**src/rtl/cpu_sequencer_pkg.sv**
```systemverilog
// Shared definitions for the multi-cycle sequencer: opcode encodings, the
// opcode field position and the sequencer state enum.
package cpu_pkg;

    localparam int OPC_HI = 15;
    localparam int OPC_LO = 12;

    localparam logic [3:0] OP_ADD   = 4'h8;
    localparam logic [3:0] OP_HALT  = 4'h9;
    localparam logic [3:0] OP_LOAD  = 4'hA;
    localparam logic [3:0] OP_STORE = 4'hB;
    localparam logic [3:0] OP_CLEAR = 4'hC;
    localparam logic [3:0] OP_SKIP  = 4'hD;
    localparam logic [3:0] OP_JUMP  = 4'hE;

    typedef enum logic [2:0] {
        FETCH  = 3'd0,
        DECODE = 3'd1,
        EXEC   = 3'd2,
        MEM    = 3'd3,
        WB     = 3'd4,
        HALTED = 3'd5
    } state_t;

    function automatic logic [3:0] opcode_of(input logic [15:0] ir);
        return ir[OPC_HI:OPC_LO];
    endfunction

    function automatic logic is_legal(input logic [3:0] op);
        return (op >= OP_ADD) && (op <= OP_JUMP);
    endfunction

endpackage

```
**src/rtl/cpu_sequencer_mem_req_hold.sv**
```systemverilog
// Request/ready hold for a memory port: the request stays up for as long as the
// owning phase is active and is forced low the instant reset is asserted.
module mem_req_hold (
    input  logic rst_n_i,
    input  logic active_i,
    input  logic ready_i,
    output logic req_o,
    output logic done_o
);

    // Handshake: a transfer completes on a cycle where req_o=1 and ready_i=1;
    // the requester keeps address/data stable until then.
    assign req_o  = rst_n_i & active_i;
    assign done_o = req_o & ready_i;

endmodule

```
**src/rtl/cpu_sequencer.sv**
```systemverilog
// Multi-cycle sequencer: owns PC and IR, walks FETCH/DECODE/EXEC/MEM/WB and
// gates register-file and PC writes to one cycle per instruction.
module cpu_sequencer
    import cpu_pkg::*;
#(
    parameter int                ADDR_W        = 8,
    parameter logic [ADDR_W-1:0] RESET_PC      = '0,
    parameter int                DECODE_CYCLES = 1
) (
    input  logic              clk,
    input  logic              reset,
    output logic              imem_req,
    output logic [ADDR_W-1:0] imem_addr,
    input  logic [15:0]       imem_rdata,
    input  logic              imem_ready,
    output logic [15:0]       instruction,
    input  logic              cu_reg_write_enable,
    input  logic              cu_pc_write_enable,
    input  logic              cu_jump_enable,
    input  logic              cu_halt,
    output logic              alu_en,
    input  logic              alu_zero,
    output logic              dmem_req,
    output logic              dmem_we,
    output logic [ADDR_W-1:0] dmem_addr,
    input  logic              dmem_ready,
    output logic              rf_we,
    output logic [ADDR_W-1:0] pc,
    output logic              halted,
    output logic              illegal_op,
    output logic [2:0]        dbg_state
);

    localparam int             DCW     = (DECODE_CYCLES > 1) ? $clog2(DECODE_CYCLES) : 1;
    localparam logic [DCW-1:0] DC_LAST = DCW'(DECODE_CYCLES - 1);

    state_t            state_q, state_d;
    logic [ADDR_W-1:0] pc_q, pc_d;
    logic [15:0]       ir_q, ir_d;
    logic [DCW-1:0]    dcnt_q, dcnt_d;
    logic              reg_we_q, reg_we_d;
    logic              pc_we_q, pc_we_d;
    logic              jump_q, jump_d;
    logic              skip_q, skip_d;
    logic [3:0]        op;
    logic              fetch_st, mem_st, imem_done, dmem_done;

    assign op       = opcode_of(ir_q);
    assign fetch_st = (state_q == FETCH);
    assign mem_st   = (state_q == MEM);

    mem_req_hold u_imem_hold (
        .rst_n_i (reset),
        .active_i(fetch_st),
        .ready_i (imem_ready),
        .req_o   (imem_req),
        .done_o  (imem_done)
    );

    mem_req_hold u_dmem_hold (
        .rst_n_i (reset),
        .active_i(mem_st),
        .ready_i (dmem_ready),
        .req_o   (dmem_req),
        .done_o  (dmem_done)
    );

    always_ff @(posedge clk or negedge reset) begin
        if (!reset) begin
            state_q  <= FETCH;
            pc_q     <= RESET_PC;
            ir_q     <= '0;
            dcnt_q   <= '0;
            reg_we_q <= 1'b0;
            pc_we_q  <= 1'b0;
            jump_q   <= 1'b0;
            skip_q   <= 1'b0;
        end else begin
            state_q  <= state_d;
            pc_q     <= pc_d;
            ir_q     <= ir_d;
            dcnt_q   <= dcnt_d;
            reg_we_q <= reg_we_d;
            pc_we_q  <= pc_we_d;
            jump_q   <= jump_d;
            skip_q   <= skip_d;
        end
    end

    always_comb begin
        state_d    = state_q;
        pc_d       = pc_q;
        ir_d       = ir_q;
        dcnt_d     = dcnt_q;
        reg_we_d   = reg_we_q;
        pc_we_d    = pc_we_q;
        jump_d     = jump_q;
        skip_d     = skip_q;
        alu_en     = 1'b0;
        rf_we      = 1'b0;
        illegal_op = 1'b0;
        case (state_q)
            FETCH: begin
                if (imem_done) begin
                    ir_d    = imem_rdata;
                    dcnt_d  = DC_LAST;
                    state_d = DECODE;
                end
            end
            DECODE: begin
                if (dcnt_q != '0) begin
                    dcnt_d = dcnt_q - 1'b1;
                end else begin
                    // control_unit has had DECODE_CYCLES to settle on the held IR
                    reg_we_d = cu_reg_write_enable;
                    pc_we_d  = cu_pc_write_enable;
                    jump_d   = cu_jump_enable;
                    skip_d   = 1'b0;
                    if (cu_halt) begin
                        state_d = HALTED;
                    end else if (!is_legal(op)) begin
                        illegal_op = 1'b1;
                        state_d    = WB;
                    end else begin
                        case (op)
                            OP_ADD, OP_CLEAR, OP_SKIP: state_d = EXEC;
                            OP_LOAD, OP_STORE:         state_d = MEM;
                            default:                   state_d = WB;
                        endcase
                    end
                end
            end
            EXEC: begin
                alu_en = 1'b1;
                if (op == OP_SKIP) skip_d = alu_zero;
                state_d = WB;
            end
            MEM: begin
                if (dmem_done) state_d = WB;
            end
            WB: begin
                rf_we = reg_we_q && ((op == OP_ADD) || (op == OP_CLEAR) || (op == OP_LOAD));
                if (jump_q) begin
                    pc_d = ir_q[ADDR_W-1:0];
                end else if (pc_we_q) begin
                    pc_d = pc_q + ADDR_W'(1) + ADDR_W'(skip_q);
                end
                state_d = FETCH;
            end
            HALTED: state_d = HALTED;
            default: state_d = FETCH;
        endcase
    end

    assign imem_addr   = pc_q;
    assign instruction = ir_q;
    assign dmem_we     = dmem_req & (op == OP_STORE);
    assign dmem_addr   = ir_q[ADDR_W-1:0];
    assign pc          = pc_q;
    assign halted      = (state_q == HALTED);
    assign dbg_state   = state_q;

endmodule

```
**config.mk**
```make
export PLATFORM = asap7
export DESIGN_NAME = cpu_sequencer
export DESIGN_NICKNAME = d
export VERILOG_FILES = /design/src/rtl/cpu_sequencer_pkg.sv /design/src/rtl/cpu_sequencer_mem_req_hold.sv /design/src/rtl/cpu_sequencer.sv
export SDC_FILE = /design/constraint.sdc
export NUM_CORES = 1
export LEC_CHECK = 0
export BUFFER_PORTS_ARGS = -buffer_cell BUFx2_ASAP7_75t_R
export CORE_AREA = 1 1 9.2 7.4
export CORNER = BC
export DETAILED_ROUTE_END_ITERATION = 7
export DIE_AREA = 0 0 10.2 8.4
export PLACE_DENSITY = 0.92
export SKIP_CTS_REPAIR_TIMING = 1
export SYNTH_ARGS = -nofsm -noshare
export SYNTH_HDL_FRONTEND = slang
export SYNTH_HIERARCHICAL = 1
export SYNTH_MINIMUM_KEEP_SIZE = 0
export SYNTH_SLANG_ARGS = --single-unit
```
**constraint.sdc**
```tcl
# times in ps, capacitances in fF
create_clock -name clk -period 648 [get_ports clk]
set_clock_uncertainty 15 [all_clocks]
set_input_delay 32.4 -clock clk [delete_from_list [all_inputs] [get_ports clk]]
set_output_delay 32.4 -clock clk [all_outputs]
set_load 5 [all_outputs]
```
**asap7_excerpts/config.mk**
```make
# From asap7/config.mk (excerpt)
# The design's config.mk overrides what is set with ?=.
export DONT_USE_CELLS          = *x1p*_ASAP7* *xp*_ASAP7*
export DONT_USE_CELLS          += SDF* ICG*
export IO_PLACER_H             ?= M4
export IO_PLACER_V             ?= M5
export MIN_ROUTING_LAYER       ?= M2
export MIN_CLK_ROUTING_LAYER   ?= M4
export MAX_ROUTING_LAYER       ?= M7
```
**asap7_excerpts/tech.lef**
```lef
# From asap7/lef/asap7_tech_1x_201209.lef (excerpt)
LAYER M1
  TYPE ROUTING ;
  DIRECTION VERTICAL ;
  PITCH 0.036 ;
  WIDTH 0.018 ;
END M1
LAYER M2
  TYPE ROUTING ;
  DIRECTION HORIZONTAL ;
  WIDTH 0.018 ;
  PITCH 0.045 0.036 ;
END M2
LAYER M3
  TYPE ROUTING ;
  DIRECTION VERTICAL ;
  PITCH 0.036 ;
  WIDTH 0.018 ;
END M3
LAYER M4
  TYPE ROUTING ;
  DIRECTION HORIZONTAL ;
  PITCH 0.048 ;
  WIDTH 0.024 ;
END M4
LAYER M5
  TYPE ROUTING ;
  DIRECTION VERTICAL ;
  PITCH 0.048 ;
  WIDTH 0.024 ;
END M5
LAYER M6
  TYPE ROUTING ;
  DIRECTION HORIZONTAL ;
  PITCH 0.064 ;
  WIDTH 0.032 ;
END M6
LAYER M7
  TYPE ROUTING ;
  DIRECTION VERTICAL ;
  PITCH 0.064 ;
  WIDTH 0.032 ;
  TYPE ROUTING ;
  DIRECTION VERTICAL ;
END M7
# From asap7/lef/asap7sc7p5t_28_R_1x_220121a.lef (excerpt)
SITE asap7sc7p5t
  CLASS CORE ;
  SIZE 0.054 BY 0.270 ;
END asap7sc7p5t
```
**asap7_excerpts/setRC.tcl**
```tcl
# From asap7/setRC.tcl (excerpt)
# kohm/um and fF/um, for estimates until the routed wires are extracted.
set_layer_rc -layer M2 -resistance 4.62311E-02 -capacitance 1.84542E-01
set_layer_rc -layer M3 -resistance 3.63251E-02 -capacitance 1.53955E-01
set_layer_rc -layer M4 -resistance 2.03083E-02 -capacitance 1.89434E-01
set_layer_rc -layer M5 -resistance 1.93005E-02 -capacitance 1.71593E-01
set_layer_rc -layer M6 -resistance 1.18619E-02 -capacitance 1.76146E-01
set_layer_rc -layer M7 -resistance 1.25311E-02 -capacitance 1.47030E-01
set_wire_rc -signal -resistance 3.23151E-02 -capacitance 1.73323E-01
set_wire_rc -clock -resistance 5.13971E-02 -capacitance 1.44549E-01
```
**asap7_excerpts/cells.lib**
```liberty
/* An excerpt, not the whole library; the values are those that the flow read. It holds, for a
   selection of cell families, the type with the most instances after synthesis (run 1). It also
   covers part of the worst setup path after synthesis (run 1). Delay tables are given for some arcs
   of that path, cut to the rows and columns near its slews and loads. Further tables are examples,
   with their first few index points only. All files have the units and conditions of the first.
   Other cells, attributes and tables are omitted. */
/* asap7/lib/NLDM/asap7sc7p5t_AO_RVT_FF_nldm_211120.lib.gz */
library (asap7sc7p5t_AO_RVT_FF_nldm_211120) {
  delay_model : table_lookup;
  capacitive_load_unit (1,ff);
  leakage_power_unit : "1pW";
  time_unit : "1ps";
  voltage_unit : "1V";
  nom_temperature : 0;
  nom_voltage : 0.77;
  operating_conditions (PVT_0P77V_0C) {
    process : 1;
    temperature : 0;
    voltage : 0.77;
  }
  cell (AO21x1_ASAP7_75t_R) {
    area : 0.08748;
    leakage_power () {
      value : 82.0151;
    }
    pin (Y) {
      direction : output;
      function : "(A1 * A2) + (B)";
    }
    pin (A1) {
      direction : input;
      capacitance : 0.620008;
    }
    pin (A2) {
      direction : input;
      capacitance : 0.634173;
    }
    pin (B) {
      direction : input;
      capacitance : 0.634463;
    }
  }
}
/* asap7/lib/NLDM/asap7sc7p5t_INVBUF_RVT_FF_nldm_220122.lib.gz */
library (asap7sc7p5t_INVBUF_RVT_FF_nldm_211120) {
  lu_table_template (delay_template_7x7_x1) {
    variable_1 : input_net_transition;
    variable_2 : total_output_net_capacitance;
  }
  cell (BUFx3_ASAP7_75t_R) {
    area : 0.08748;
    pin (Y) {
      direction : output;
      function : "A";
      timing () {
        related_pin : "A";
        timing_sense : positive_unate;
        timing_type : combinational;
        cell_fall (delay_template_7x7_x1) {
          index_1 ("5, 10, 20");
          index_2 ("5.76, 11.52");
          values ( \
            "16.5021, 21.2998", \
            "18.1104, 22.91", \
            "21.196, 26.0084" \
          );
        }
      }
    }
    pin (A) {
      direction : input;
      capacitance : 0.693513;
    }
  }
  cell (INVx1_ASAP7_75t_R) {
    area : 0.04374;
    leakage_power () {
      value : 32.6162;
    }
    pin (Y) {
      direction : output;
      function : "!A";
      timing () {
        related_pin : "A";
        timing_sense : negative_unate;
        timing_type : combinational;
        cell_rise (delay_template_7x7_x1) {
          index_1 ("5, 10, 20");
          index_2 ("5.76, 11.52");
          values ( \
            "18.4988, 33.611", \
            "20.1878, 35.2695", \
            "23.6779, 38.7117" \
          );
        }
      }
    }
    pin (A) {
      direction : input;
      capacitance : 0.683716;
    }
  }
}
/* asap7/lib/NLDM/asap7sc7p5t_SIMPLE_RVT_FF_nldm_211120.lib.gz */
library (asap7sc7p5t_SIMPLE_RVT_FF_nldm_250407) {
  lu_table_template (delay_template_7x7) {
    variable_1 : input_net_transition;
    variable_2 : total_output_net_capacitance;
  }
  cell (AND2x2_ASAP7_75t_R) {
    area : 0.08748;
    pin (Y) {
      direction : output;
      function : "(A * B)";
      timing () {
        related_pin : "B";
        timing_sense : positive_unate;
        timing_type : combinational;
        cell_rise (delay_template_7x7) {
          index_1 ("5, 10, 20");
          index_2 ("2.88, 5.76, 11.52");
          values ( \
            "17.064, 21.3821, 29.3052", \
            "18.5079, 22.8394, 30.7643", \
            "21.1732, 25.5252, 33.439" \
          );
        }
      }
    }
    pin (A) {
      direction : input;
      capacitance : 0.565527;
    }
    pin (B) {
      direction : input;
      capacitance : 0.577011;
    }
  }
  cell (AND3x1_ASAP7_75t_R) {
    area : 0.08748;
    pin (Y) {
      direction : output;
      function : "(A * B * C)";
      timing () {
        related_pin : "A";
        timing_sense : positive_unate;
        timing_type : combinational;
        cell_rise (delay_template_7x7) {
          index_1 ("20, 40, 80");
          index_2 ("0.72, 1.44");
          values ( \
            "19.8466, 22.4517", \
            "23.2598, 25.891", \
            "28.0943, 30.7526" \
          );
        }
      }
    }
    pin (A) {
      direction : input;
      capacitance : 0.653322;
    }
    pin (B) {
      direction : input;
      capacitance : 0.612447;
    }
    pin (C) {
      direction : input;
      capacitance : 0.645417;
    }
  }
}
/* asap7/lib/NLDM/asap7sc7p5t_SEQ_RVT_FF_nldm_220123.lib */
library (asap7sc7p5t_SEQ_RVT_FF_nldm_220123) {
  lu_table_template (delay_template_7x7) {
    variable_1 : input_net_transition;
    variable_2 : total_output_net_capacitance;
  }
  power_lut_template (passive_power_template_7x1) {
    variable_1 : input_transition_time;
  }
  cell (DFFASRHQNx1_ASAP7_75t_R) {
    area : 0.37908;
    leakage_power () {
      value : 190.671;
    }
    pin (QN) {
      direction : output;
      function : "IQN";
      timing () {
        related_pin : "CLK";
        timing_sense : non_unate;
        timing_type : rising_edge;
        cell_fall (delay_template_7x7) {
          index_1 ("5, 10, 20");
          index_2 ("0.72, 1.44, 2.88");
          values ( \
            "36.5224, 40.4407, 46.7566", \
            "38.0546, 41.9779, 48.2945", \
            "40.8568, 44.7739, 51.0991" \
          );
        }
      }
    }
    pin (CLK) {
      direction : input;
      capacitance : 0.503152;
      internal_power () {
        when : "(!D * !RESETN * !SETN * !QN)";
        rise_power (passive_power_template_7x1) {
          index_1 ("5, 10");
          values ( \
            "0.3345, 0.32966" \
          );
        }
      }
    }
    pin (D) {
      direction : input;
      capacitance : 0.623429;
    }
    pin (RESETN) {
      direction : input;
      capacitance : 0.802909;
    }
    pin (SETN) {
      direction : input;
      capacitance : 1.16446;
    }
    ff (IQN,IQNN) {
      clear : "!SETN";
      clocked_on : "CLK";
      next_state : "!D";
      preset : "!RESETN";
    }
  }
}
```
Word-level counts from Yosys, hierarchy flattened
Cells that the tools add are included.
{ "totals": {"register_bits": 32, "in_bits": 25, "out_inout_bits": 50, "wordCells": 70} }
{ "op_classes": {"addsub": 3, "n_lt_le_gt_ge": 2, "eq_ne": 14, "muxes": 21, "n_bitwise": 6, "n_reduce_logical": 16} }
{ "ops": {"columns": ["cell", "n"], "rows": [
  ["equality test 4 bit, second input constant", 5],
  ["two-way mux 8 bit", 2],
  ["two-way mux 3 bit", 5],
  ["case mux 3 bit (5 select lines)", 1],
  ["two-way mux 1 bit", 10],
  ["adder 8 x 1 -> 8 bit", 1],
  ["adder 8 x 1 -> 8 bit, second input constant", 1],
  ["inequality test 2 bit, second input constant", 4],
  ["AND reduction 2 bit", 4],
  ["equality test 3 x 2 -> 1 bit, second input constant", 2],
  ["equality test 3 bit, second input constant", 2],
  ["case mux 3 bit (2 select lines)", 1],
  ["AND reduction 3 bit", 2],
  ["nonzero test 2 bit", 3],
  ["AND 1 bit", 5],
  ["greater-or-equal comparator 4 bit, second input constant", 1],
  ["<= comparator 4 bit, second input constant", 1],
  ["case mux 1 bit (2 select lines)", 2],
  ["equality test 3 x 1 -> 1 bit, second input constant", 1],
  ["zero test 3 bit", 1],
  ["OR reduction 3 bit", 1],
  ["logical AND 1 bit", 2],
  ["logical OR 1 bit", 2],
  ["OR reduction 2 bit", 1],
  ["2 further kinds", 2]
]} }

Depth between registers and ports, before layout
Gate-level depths: netlist (run 1).
{ "depth": {"ltp_word": 7, "ltp_mapped": 8, "depth_no_buf": 6} }

By module
The synthesis (run 1) kept the hierarchy.
{ "modules_own_cells": {"columns": ["module", "instances", "cells_each", "area_per_inst_um2", "seq_area_each_um2"], "rows": [
  ["cpu_sequencer", 1, 199, 26.157, 11.751],
  ["mem_req_hold", 2, 2, 0.190, 0.000]
]} }

Worst setup path before layout (run 1)
OpenSTA, ideal clock, no wires.
{ "synth_path": {"path_kind": "reg2out", "start": "register state_q[1] (netlist: dbg_state[1])", "end": "output dmem_we", "t_arrival_ps": 171.6, "t_required_ps": 600.6, "setup_slack_ps": 429.0, "stages_incl_launch_ff": 6, "path_buffers": 1, "path_cell_list": "DFFASRHQNx1 BUFx3 INVx1 AND3x1 AND2x2 AND5x1"} }
{ "synth_between": {"elab_chain_len": 3} }
{ "synth_lines": {"columns": ["element", "line", "text"], "rows": [
  ["start: declaration", "cpu_sequencer.sv:37", "state_t state_q, state_d;"],
  ["start signal: assignment", "cpu_sequencer.sv:79", "state_q <= state_d;"],
  ["equality test 3 x 2 -> 1 bit", "cpu_sequencer.sv:50", "assign mem_st = (state_q == MEM);"],
  ["via mem_st", "cpu_sequencer.sv:46", "logic fetch_st, mem_st, imem_done, dmem_done;"],
  ["AND 1 bit", "cpu_sequencer_mem_req_hold.sv:13", "assign req_o = rst_n_i & active_i;"],
  ["via dmem_req", "cpu_sequencer.sv:23", "output logic dmem_req,"],
  ["AND 1 bit", "cpu_sequencer.sv:157", "assign dmem_we = dmem_req & (op == OP_STORE);"],
  ["end: declaration", "cpu_sequencer.sv:24", "output logic dmem_we,"]
]} }
The timed path passes the listed nets, and every way through them passes these cells.

Worst setup path in the final report (run 1)
{ "layout_path": {"start": "register state_q[2] (netlist: dbg_state[2])", "end": "register ir_q[9] (netlist: instruction[9])"} }
{ "layout_between": {"elab_chain_len": 4} }
{ "layout_lines": {"columns": ["element", "line", "text"], "rows": [
  ["zero test 3 bit", "cpu_sequencer.sv:49", "assign fetch_st = (state_q == FETCH);"],
  ["via fetch_st", "cpu_sequencer.sv:46", null],
  ["AND 1 bit", "cpu_sequencer_mem_req_hold.sv:13", null],
  ["AND 1 bit", "cpu_sequencer_mem_req_hold.sv:14", "assign done_o = req_o & ready_i;"],
  ["via imem_done", "cpu_sequencer.sv:46", null],
  ["AND reduction 2 bit (no line)", null, null],
  ["end signal: assignment", "cpu_sequencer.sv:81", "ir_q <= ir_d;"],
  ["end: declaration", "cpu_sequencer.sv:39", "logic [15:0] ir_q, ir_d;"]
]} }
The timed path passes the listed nets, and every way through them passes these cells.
A chain may end at the register's enable or synchronous reset.

Use of the excerpt's cells after synthesis (run 1)
{ "synth_cells_by_type": {"columns": ["lib_cell", "n", "total_area_um2"], "rows": [
  ["INVx1", 32, 1.400],
  ["DFFASRHQNx1", 31, 11.751],
  ["AO21x1", 27, 2.362],
  ["AND2x2", 7, 0.612],
  ["AND3x1", 6, 0.525],
  ["BUFx3", 4, 0.350],
  ["other types (26)", 96, 9.535],
  ["all cells", 203, 26.536]
]} }

Slew, load and delay along the worst setup path after synthesis (run 1)
OpenSTA, ideal clock, no wires.
{ "synth_launch": {"path_kind": "reg2out", "launch_clk_at_ps": 0.0} }
{ "synth_arcs": {"columns": ["lib_cell", "arc", "edge_in_out", "input_transition_ps", "output_load_fF", "arc_delay_ps"], "rows": [
  ["DFFASRHQNx1", "CLK to QN", "rise to fall", 0.0, 0.69, 34.8],
  ["BUFx3", "A to Y", "fall to fall", 14.2, 7.00, 20.4],
  ["INVx1", "A to Y", "fall to rise", 14.8, 6.93, 24.9],
  ["AND3x1", "A to Y", "rise to rise", 43.2, 1.19, 25.4],
  ["AND2x2", "B to Y", "rise to rise", 12.6, 5.56, 23.2],
  ["AND5x1", "E to Y", "rise to rise", 20.4, 5.00, 42.8]
]} }
{ "synth_path_end": {"t_arrival_ps": 171.6, "t_required_ps": 600.6, "setup_slack_ps": 429.0} }

==> impl_results.md, run 1 <==
- CTS root buf: BUFx2
- Core Util, Final: 0.7026
- Logic pwr share: 0.593
- Wire per inst: 1.597 µm
- Largest net degree at the start of global routing: 36
- Diode count: 0
- Routed Antenna Nets: 0
- DR iter-0 viols: 56
- Vias in the first global route: 2026
- Sw Share: 0.4895
- Critical path's top delay family: simple AND/OR/NAND/NOR gates
- Average size of a mapped cell: 0.1307 µm²
- Yosys reg bits: 31
- Critical Path Start Type: flop
- Crit Path Max Fanout: 32
- FF-to-FF path depth: 6
- CTS Buf Count: 5
- Worst skew pair latency: 38 ps
- Std-Cell Rows: 23
- Total power: 0.5402 mW
- Post-synthesis adder-cell area fraction: 0
- Post-synthesis xor/xnor area fraction: 0
- Fin nets: 343
- Worst-path cell chain: AND3x1 -> AND3x2 -> NAND2x1 -> NOR2x1 -> NOR2x1 -> AO21x1
- Worst Path Required: 667 ps
- Setup CP Type: reg2reg
- Largest area contributor in the netlist: DFFASRHQNx1
- Most used cell, CP: NOR2x1
- Fin. max-slew vios: 0
- Full die area: 85.68 µm²
- TritonCTS Sinks: 31
- Clk pin slew, worst setup/hold paths: 23 ps
- DRT Wirelength: 583 µm
- Commonest non-fill, non-tap cells in the layout: 109 x BUFx2, 32 x INVx1, 31 x DFFASRHQNx1, 31 x TIEHIx1, 27 x AO21x1
- Gate count after technology mapping: 203
- HP Class: in2reg
- GP Congestion: 0.5407
- Cell variety after synth: 32
- Final critical-path share of the clock period: 0.4496
- Hold WS: 1.442 ps
- Pleak: 16.36 nW
- Synth warn: 34
- Slowest stage delay, CP: 86 ps
- Sequential cell area fraction in the yosys report: 0.4429
- Worst IR Drop VDD: 0.005334 V
- Final min period: 291.4 ps
- First-pass GRT wire length: 879 µm
- First-pass DRT Iterations: 3
- Slew @ Worst Pin: 193.6 ps
- CP arrival: 311 ps
- CP max stage cell: NOR2x1
- Main combinational cell family by area after synthesis: compound AO/OA/AOI/OAI gates
- Final instance area: 35.58 µm²
- Fraction of layout cells with a size suffix above 1: 0.4357
- Gr usage total: 0.08233
- P_sw: 0.2644 mW
- Initial Util: 0.5241
- DIE HEIGHT: 8.400 µm
- Post-synthesis to final-layout area growth: 34.06%
- Synth area leaders: DFFASRHQNx1 44%, AO21x1 8.9%, NOR2x1 6.6%
- Die Span X: 10.20 µm
- DR vias: 2225
- Compound-gate portion of the synthesized area: 0.2242
- Dpl cell area: 32.70 µm²
- Port Buf Inserts: 74
- Io pins: 75
- Flop pwr share: 0.314
- Async set or reset register ratio after synthesis: 1.000
- Final Hold Vio Count: 0
- Status: completed
- Internal power: 0.2757 mW
- Non-Filler Instances: 365
- Simple-Gate Fraction of Synth Area: 0.2055
- H-tree Lvls: 2
- Grt ovf: 0
- Core ar.: 50.64 µm²
- DP Cell Count: 328
- Pwr/cell area: 15180 nW/µm²
- Hold Path Cell Cnt: 3
- Fmax: 3.432 GHz
- Clk buf depth: 2
- Maxcap violations: 0
- Final worst slack: 356.6 ps
- Mapped cell area: 26.54 µm²
- Top-area cell type share of the netlist area: 0.4429
- TritonCTS clock tree: done
- Buf+Inv Stages, Crit Path: 0
- Stages on the worst setup path: 6
- Critical path endpoint category: flop
- HPWL after DPL: 442.8 µm
- Worst slack, placed: 362.4 ps
- Via/cell ratio: 6.096
- Commonest non-fill, non-tap cell in the layout: BUFx2
- Main flop type after synthesis: DFFASRHQNx1
- Slew margin rel.: 0.3951
- Final number of setup-violating endpoints: 0
- Clock power frac: 0.093
- Setup TNS: 0 ps
- DRC errors left: 0
- Unrepaired setup endpoints after global routing: no
[power by group through the flow]
stage | logic (mW) | clock network, mW | registers [mW]
2_1_floorplan | 0.276 | 0 | 0.152
3_3_place_gp | 0.311 | 0 | 0.171
3_5_place_dp | 0.316 | 0 | 0.171
4_1_cts | 0.317 | 0.0503 | 0.169
5_1_grt | 0.332 | 0.0524 | 0.173
6_report | 0.320 | 0.0503 | 0.170
[layer usage]
layer / wire length (µm) / part of all wire / GRT usage / vias up
M3: 278 / 0.48 / 0.1587 / 187
M1: - / - / - / 851
M5: 37 / 0.063 / 0.03588 / 0
M6: 0 / 0 / 0 / 0
M7: 0 / 0 / 0 / -
M4: 81 / 0.14 / 0.05002 / 46
M2: 185 / 0.32 / 0.1630 / 1141
[registers in the layout, summed over array words and instances, names as in the netlist]
name         count
instruction     16
jump_q           1
dbg_state        3
reg_we_q         1
skip_q           1
imem_addr        8
pc_we_q          1
[cells in the mapped netlist, types with 2 or more instances]
cell,n
NOR2x1,20
BUFx2,21
OR5x1,2
OR3x1,4
NAND2x1,6
AO21x1,27
AND4x1,3
OR4x1,2
DFFASRHQNx1,31
AO22x1,4
INVx1,32
AND2x2,7
AND3x1,6
AND3x2,3
BUFx3,4
OAI22x1,3
OA21x2,10
OAI21x1,4
[cell families (layout without fill, tap and decap cells)]
group           Yosys count  count (layout)
simple gates             58              58
flops                    31              31
compound gates           55              55
buf+inv                  58             144
other cells               1              31
[worst register-to-register path, delay by kind of cell, from the launching register on]
kind               cells  stage delay, ps
and+or+nand+nor        5             172
DFF                    1              80
AOI/OAI and AO/OA      1              21
[worst paths after layout]
kind | slack [ps] | to | startpoint
worst max-delay path | 357 | instruction[9] | dbg_state[2]
worst min-delay path | 1 | instruction[12] | imem_rdata[12]
worst max register to register | 357 | instruction[9] | dbg_state[2]
worst min register to register | 30 | imem_addr[0] | imem_addr[0]
max in group asynchronous | 588 | imem_addr[0] | reset
min in group asynchronous | 3 | imem_addr[7] | reset
[area by class of cell]
| type | count | area, µm² |
|---|---|---|
| tie | 31 | 1.356 |
| fill | 272 | 15.06 |
| clock buffer | 7 | 0.6707 |
| tap | 46 | 1.341 |
| clock inverter | 1 | 0.08748 |
| multi-input combinational | 113 | 11.40 |
| timing repair buffer | 103 | 7.509 |
| inverter | 33 | 1.458 |
| sequential | 31 | 11.75 |
(Power assumes the default switching activity.)
==> run 2: changes to the inputs <==
Settings changed: CORE_AREA 1 1 9.2 7.4 to 1 1 9.5 7.6, DIE_AREA 0 0 10.2 8.4 to 0 0 10.5 8.6, PLACE_DENSITY 0.92 to 0.88.
Clock period 648 ps to 280 ps, I/O delays scaled along.
==> run 2 against run 1 <==
Compared with the run above: setup slack worse by 330 ps; design area up 8.6%; worst hold slack worse by 0.48 ps; clock-buffer cell count unchanged; register-to-register slack worse by 320 ps; global-route usage down 0.53 points; sequential power up 120%; critical path depth down 1; clock power rose to 2.5 times the previous value; via count up 7.3%; power up 150%; critical endpoint is now dmem_we; largest power group unchanged; highest routed layer unchanged.
==> impl_results.md, run 2 (same netlist as run 1, synthesis figures left out) <==
- Status: completed
- TritonCTS clock tree: done
- Worst-path cell chain: INVx1 -> AND3x1 -> AND2x2 -> AND5x1 -> BUFx2
- Initial Util: 0.4861
- Non-Filler Instances: 406
- Largest net degree at the start of global routing: 33
- Worst Path Required: 251 ps
- Via/cell ratio: 5.882
- HPWL after DPL: 454 µm
- Critical path's top delay family: simple AND/OR/NAND/NOR gates
- Fin nets: 382
- Worst skew pair latency: 38 ps
- First-pass GRT wire length: 887 µm
- CTS Buf Count: 5
- GR Util M2: 0.1634
- DRC errors left: 0
- Routed Antenna Nets: 0
- GP Congestion: 0.5351
- Commonest non-fill, non-tap cell in the layout: BUFx2
- DP Cell Count: 334
- Gr usage total: 0.07698
- Pleak: 18.29 nW
- Hold WS: 0.9583 ps
- Multi-input gate area: 11.40 µm²
- Fillers: 236
- Slew margin rel.: 0.7613
- Clk pin slew, worst setup/hold paths: 24 ps
- DR vias: 2388
- Unrepaired setup endpoints after global routing: no
- Dpl cell area: 33.11 µm²
- Fin. max-slew vios: 0
- Critical Path Start Type: flop
- Final Hold Vio Count: 0
- Final min period: 251.6 ps
- Die Span X: 10.50 µm
- CP arrival: 223 ps
- Critical path endpoint category: output pin
- Global routing's busiest layer: M2
- Std-Cell Rows: 24
- Full die area: 90.30 µm²
- Wire per inst: 1.601 µm
- Commonest non-fill, non-tap cells in the layout: 143 x BUFx2, 32 x INVx1, 31 x DFFASRHQNx1, 31 x TIEHIx1, 27 x AO21x1
- Io pins: 75
- Setup CP Type: reg2out
- Final critical-path share of the clock period: 0.8986
- Core ar.: 54.59 µm²
- Maxcap violations: 0
- Port Buf Inserts: 74
- GR Util M4: 0.03870
- M3 Usage GRT: 0.1447
- Final number of setup-violating endpoints: 0
- Slowest stage delay, CP: 66 ps
- Pwr/cell area: 34440 nW/µm²
- HP Class: in2reg
- Final instance area: 38.62 µm²
- Storage cell area: 11.75 µm²
- Fmax: 3.974 GHz
- Post-synthesis to final-layout area growth: 45.55%
- Grt ovf: 0
- H-tree Lvls: 2
- TritonCTS Sinks: 31
- DRT Wirelength: 650 µm
- Slew @ Worst Pin: 76.37 ps
- CP max stage cell: DFFASRHQNx1
- DR iter-0 viols: 26
- CTS root buf: BUFx2
- DIE HEIGHT: 8.600 µm
- Worst IR Drop VDD: 0.007079 V
- Crit Path Max Fanout: 8
- Total power: 1.330 mW
- Buf+Inv Stages, Crit Path: 2
- Clk buf depth: 2
- First-pass DRT Iterations: 3
- Vias in the first global route: 1915
- Fraction of layout cells with a size suffix above 1: 0.4972
- Number of flip-flops in the largest register: 16
- Diode count: 0
- Setup TNS: 0 ps
==> run 2: changes by cell type in the layout (fill, tap and decap cells not counted), sizes merged <==
cell | before | now
BUF | 110 | 149
==> run 2: path summary, 6_finish.rpt <==
kind | from | end | slack (ps) | cells past startpoint
setup / recovery | dbg_state[1] | dmem_we | 28 | 5
max in group asynchronous | reset | reg_we_q | 229 | 4
hold / removal | dmem_ready | dbg_state[0] | 1 | 4
setup reg to reg | dbg_state[1] | instruction[6] | 33 | 8
hold reg to reg | imem_addr[0] | imem_addr[0] | 30 | 1
min in group asynchronous | reset | dbg_state[1] | 1 | 4
==> run 2: worst reg2reg max path, stage delays in order, from the launching register on <==
cell and delay (ps):
DFFASRHQNx1 66, AND3x1 28, AND3x2 22, NAND2x1 9, NOR2x1 10, BUFx3 37
NOR2x1 24, AO21x1 19, BUFx2 14
==> run 2: report_power, final <==
part | internal [mW] | switching [mW] | leakage, nW | total, mW
Combinational | 0.359 | 0.471 | 14.1 | 0.830
Sequential | 0.275 | 0.0990 | 3.53 | 0.374
Clock | 0.0659 | 0.0596 | 0.647 | 0.126
==> run 2: metrics by stage <==
step | setup WS [ps] | util
3_3_place_gp | 61.99 | 0.6066
6_report | 28.40 | 0.7075
3_5_place_dp | 57.22 | 0.6066
4_1_cts | 29.27 | 0.6221
2_1_floorplan | 62.93 | -
5_1_grt | 21.60 | 0.7075
==> run 2: metal layers <==
| metal | share of wire | routed length [µm] | vias up |
|---|---|---|---|
| M7 | 0 | 0 | - |
| M6 | 0 | 0 | 0 |
| M5 | 0.052 | 34 | 0 |
| M4 | 0.11 | 70 | 48 |
| M3 | 0.51 | 330 | 162 |
| M2 | 0.33 | 215 | 1249 |
| M1 | - | - | 929 |
==> run 2: area by class of cell <==
type / instances / area share
clock buffers: 7 / 0.02001
clock inverters: 1 / 0.001888
repair buffers: 142 / 0.2695
multi-input cells: 113 / 0.2952
well taps: 48 / 0.03624
tie cells: 31 / 0.03511
flip-flops and latches: 31 / 0.3043
inverters: 33 / 0.03775
==> run 3: changes to the inputs <==
Settings changed: CTS_CLUSTER_SIZE set to 28, REMOVE_ABC_BUFFERS set to 1.
==> run 3 against run 2 <==
Compared with the run above: combinational power rose by 1%; worst hold slack improved by 6.1 ps; highest routed layer unchanged; power rose by 0.25%; sequential cell count did not move.
==> impl_results.md, run 3 (same netlist as run 1, synthesis figures left out) <==
- Maxcap violations: 0
- Setup TNS: 0 ps
- GP Congestion: 0.5214
- Hold EP: skip_q
- Total power: 1.333 mW
- Port Buf Inserts: 74
- Sw Share: 0.4709
- Core Util, Final: 0.7131
- Largest net degree at the start of global routing: 26
- First-pass GRT wire length: 893 µm
- Slew @ Worst Pin: 58.02 ps
- Crit Path Max Fanout: 8
- CTS Buf Count: 5
- Worst IR Drop VDD: 0.006639 V
- Flop pwr share: 0.276
- TritonCTS Sinks: 31
- Critical path endpoint category: output pin
- Pleak: 18.54 nW
- Worst slack, placed: 66.70 ps
- H-tree Lvls: 2
- Wire per inst: 1.551 µm
- Fin nets: 386
- DRC errors left: 0
- Final instance area: 38.93 µm²
- Non-Filler Instances: 410
- Hold WS: 7.032 ps
- Worst Path Required: 251 ps
- Status: completed
- CP arrival: 223 ps
- Routed Antenna Nets: 0
- Commonest non-fill, non-tap cells in the layout: 146 x BUFx2, 32 x INVx1, 31 x DFFASRHQNx1, 31 x TIEHIx1, 27 x AO21x1
- Dpl cell area: 33.20 µm²
- Pwr/cell area: 34250 nW/µm²
- DRT Wirelength: 636 µm
- P_sw: 0.6279 mW
- Initial Util: 0.4861
- Logic pwr share: 0.630
- Grt ovf: 0
- Hold Path Origin: alu_zero
- Critical Path Start Type: flop
- Internal power: 0.7055 mW
- Fraction of layout cells with a size suffix above 1: 0.5028
- HP Class: in2reg
- Post-synthesis to final-layout area growth: 46.70%
- Number of flip-flops in the largest register: 16
- Full die area: 90.30 µm²
- Setup CP Type: reg2out
- Clk pin slew, worst setup/hold paths: 23 ps
- FF-to-FF path depth: 8
- Core ar.: 54.59 µm²
- First-pass DRT Iterations: 4
- Worst skew pair latency: 38 ps
- Die Span X: 10.50 µm
- DIE HEIGHT: 8.600 µm
- Std-Cell Rows: 24
- DR vias: 2384
- Final Hold Vio Count: 0
- Slew margin rel.: 0.8187
- TritonCTS clock tree: done
- Vias in the first global route: 1973
- Commonest non-fill, non-tap cell in the layout: BUFx2
- Gr usage total: 0.07649
- DP Cell Count: 335
- Final min period: 251.7 ps
- Fmax: 3.973 GHz
- Hold Path Cell Cnt: 5
- Fin. max-slew vios: 0
- CTS root buf: BUFx2
- Unrepaired setup endpoints after global routing: no
- Clock power frac: 0.095
- Final critical-path share of the clock period: 0.8989
- Clk buf depth: 2
- R2R Path Start: dbg_state[1]
- Final worst slack: 28.31 ps
- HPWL after DPL: 443.2 µm
- Io pins: 75
- RR Endpoint: instruction[9]
- DR iter-0 viols: 22
- Reg-to-reg slack, setup: 47 ps
- Final number of setup-violating endpoints: 0
- Via/cell ratio: 5.815
- Diode count: 0
run 3: cell types whose count changed in the layout (fill, tap and decap cells not counted):
cell / change
BUFx2: +3
BUFx3: +1
run 3: layout make-up:
cell class | instances | area (µm²)
multi-input cells | 113 | 11.40
flip-flops and latches | 31 | 11.75
fillers | 283 | 15.66
inverters | 33 | 1.458
tie cells | 31 | 1.356
clock buffers | 7 | 0.7727
well taps | 48 | 1.400
clock inverters | 1 | 0.07290
repair buffers | 146 | 10.72
run 3: worst max-delay path: stages (launching register included):
cell and delay [ps]:
DFFASRHQNx1 67, INVx1 24, AND3x1 25, AND2x2 17, AND5x1 30, BUFx2 20
run 3: power groups by stage:
stage | Combinational (mW) | Clock [mW] | Sequential (mW)
6_report | 0.840 | 0.126 | 0.367
5_1_grt | 0.871 | 0.131 | 0.374
4_1_cts | 0.761 | 0.126 | 0.366
3_5_place_dp | 0.760 | 0 | 0.371
3_3_place_gp | 0.751 | 0 | 0.370
2_1_floorplan | 0.554 | 0 | 0.380
run 3: how the worst max path moves through the flow:
stage | startpoint | to | slack [ps] | depth (start not counted)
after CTS | dbg_state[1] | dmem_we | 30 | 5
after global placement | dbg_state[1] | instruction[9] | 71 | 6
after detailed placement | dbg_state[1] | instruction[11] | 67 | 6
after floorplan | dbg_state[2] | instruction[0] | 19 | 6
final | dbg_state[1] | dmem_we | 28 | 5
after global routing | dbg_state[1] | dmem_we | 22 | 5
run 3: layer usage:
metal,wire [µm],GRT usage,vias up,part of all wire
M7,0,0,-,0
M6,0,0,0,0
M5,28,0.02870,0,0.044
M4,72,0.04230,45,0.11
M3,321,0.1403,155,0.50
M2,214,0.1649,1247,0.34
M1,-,-,937,-
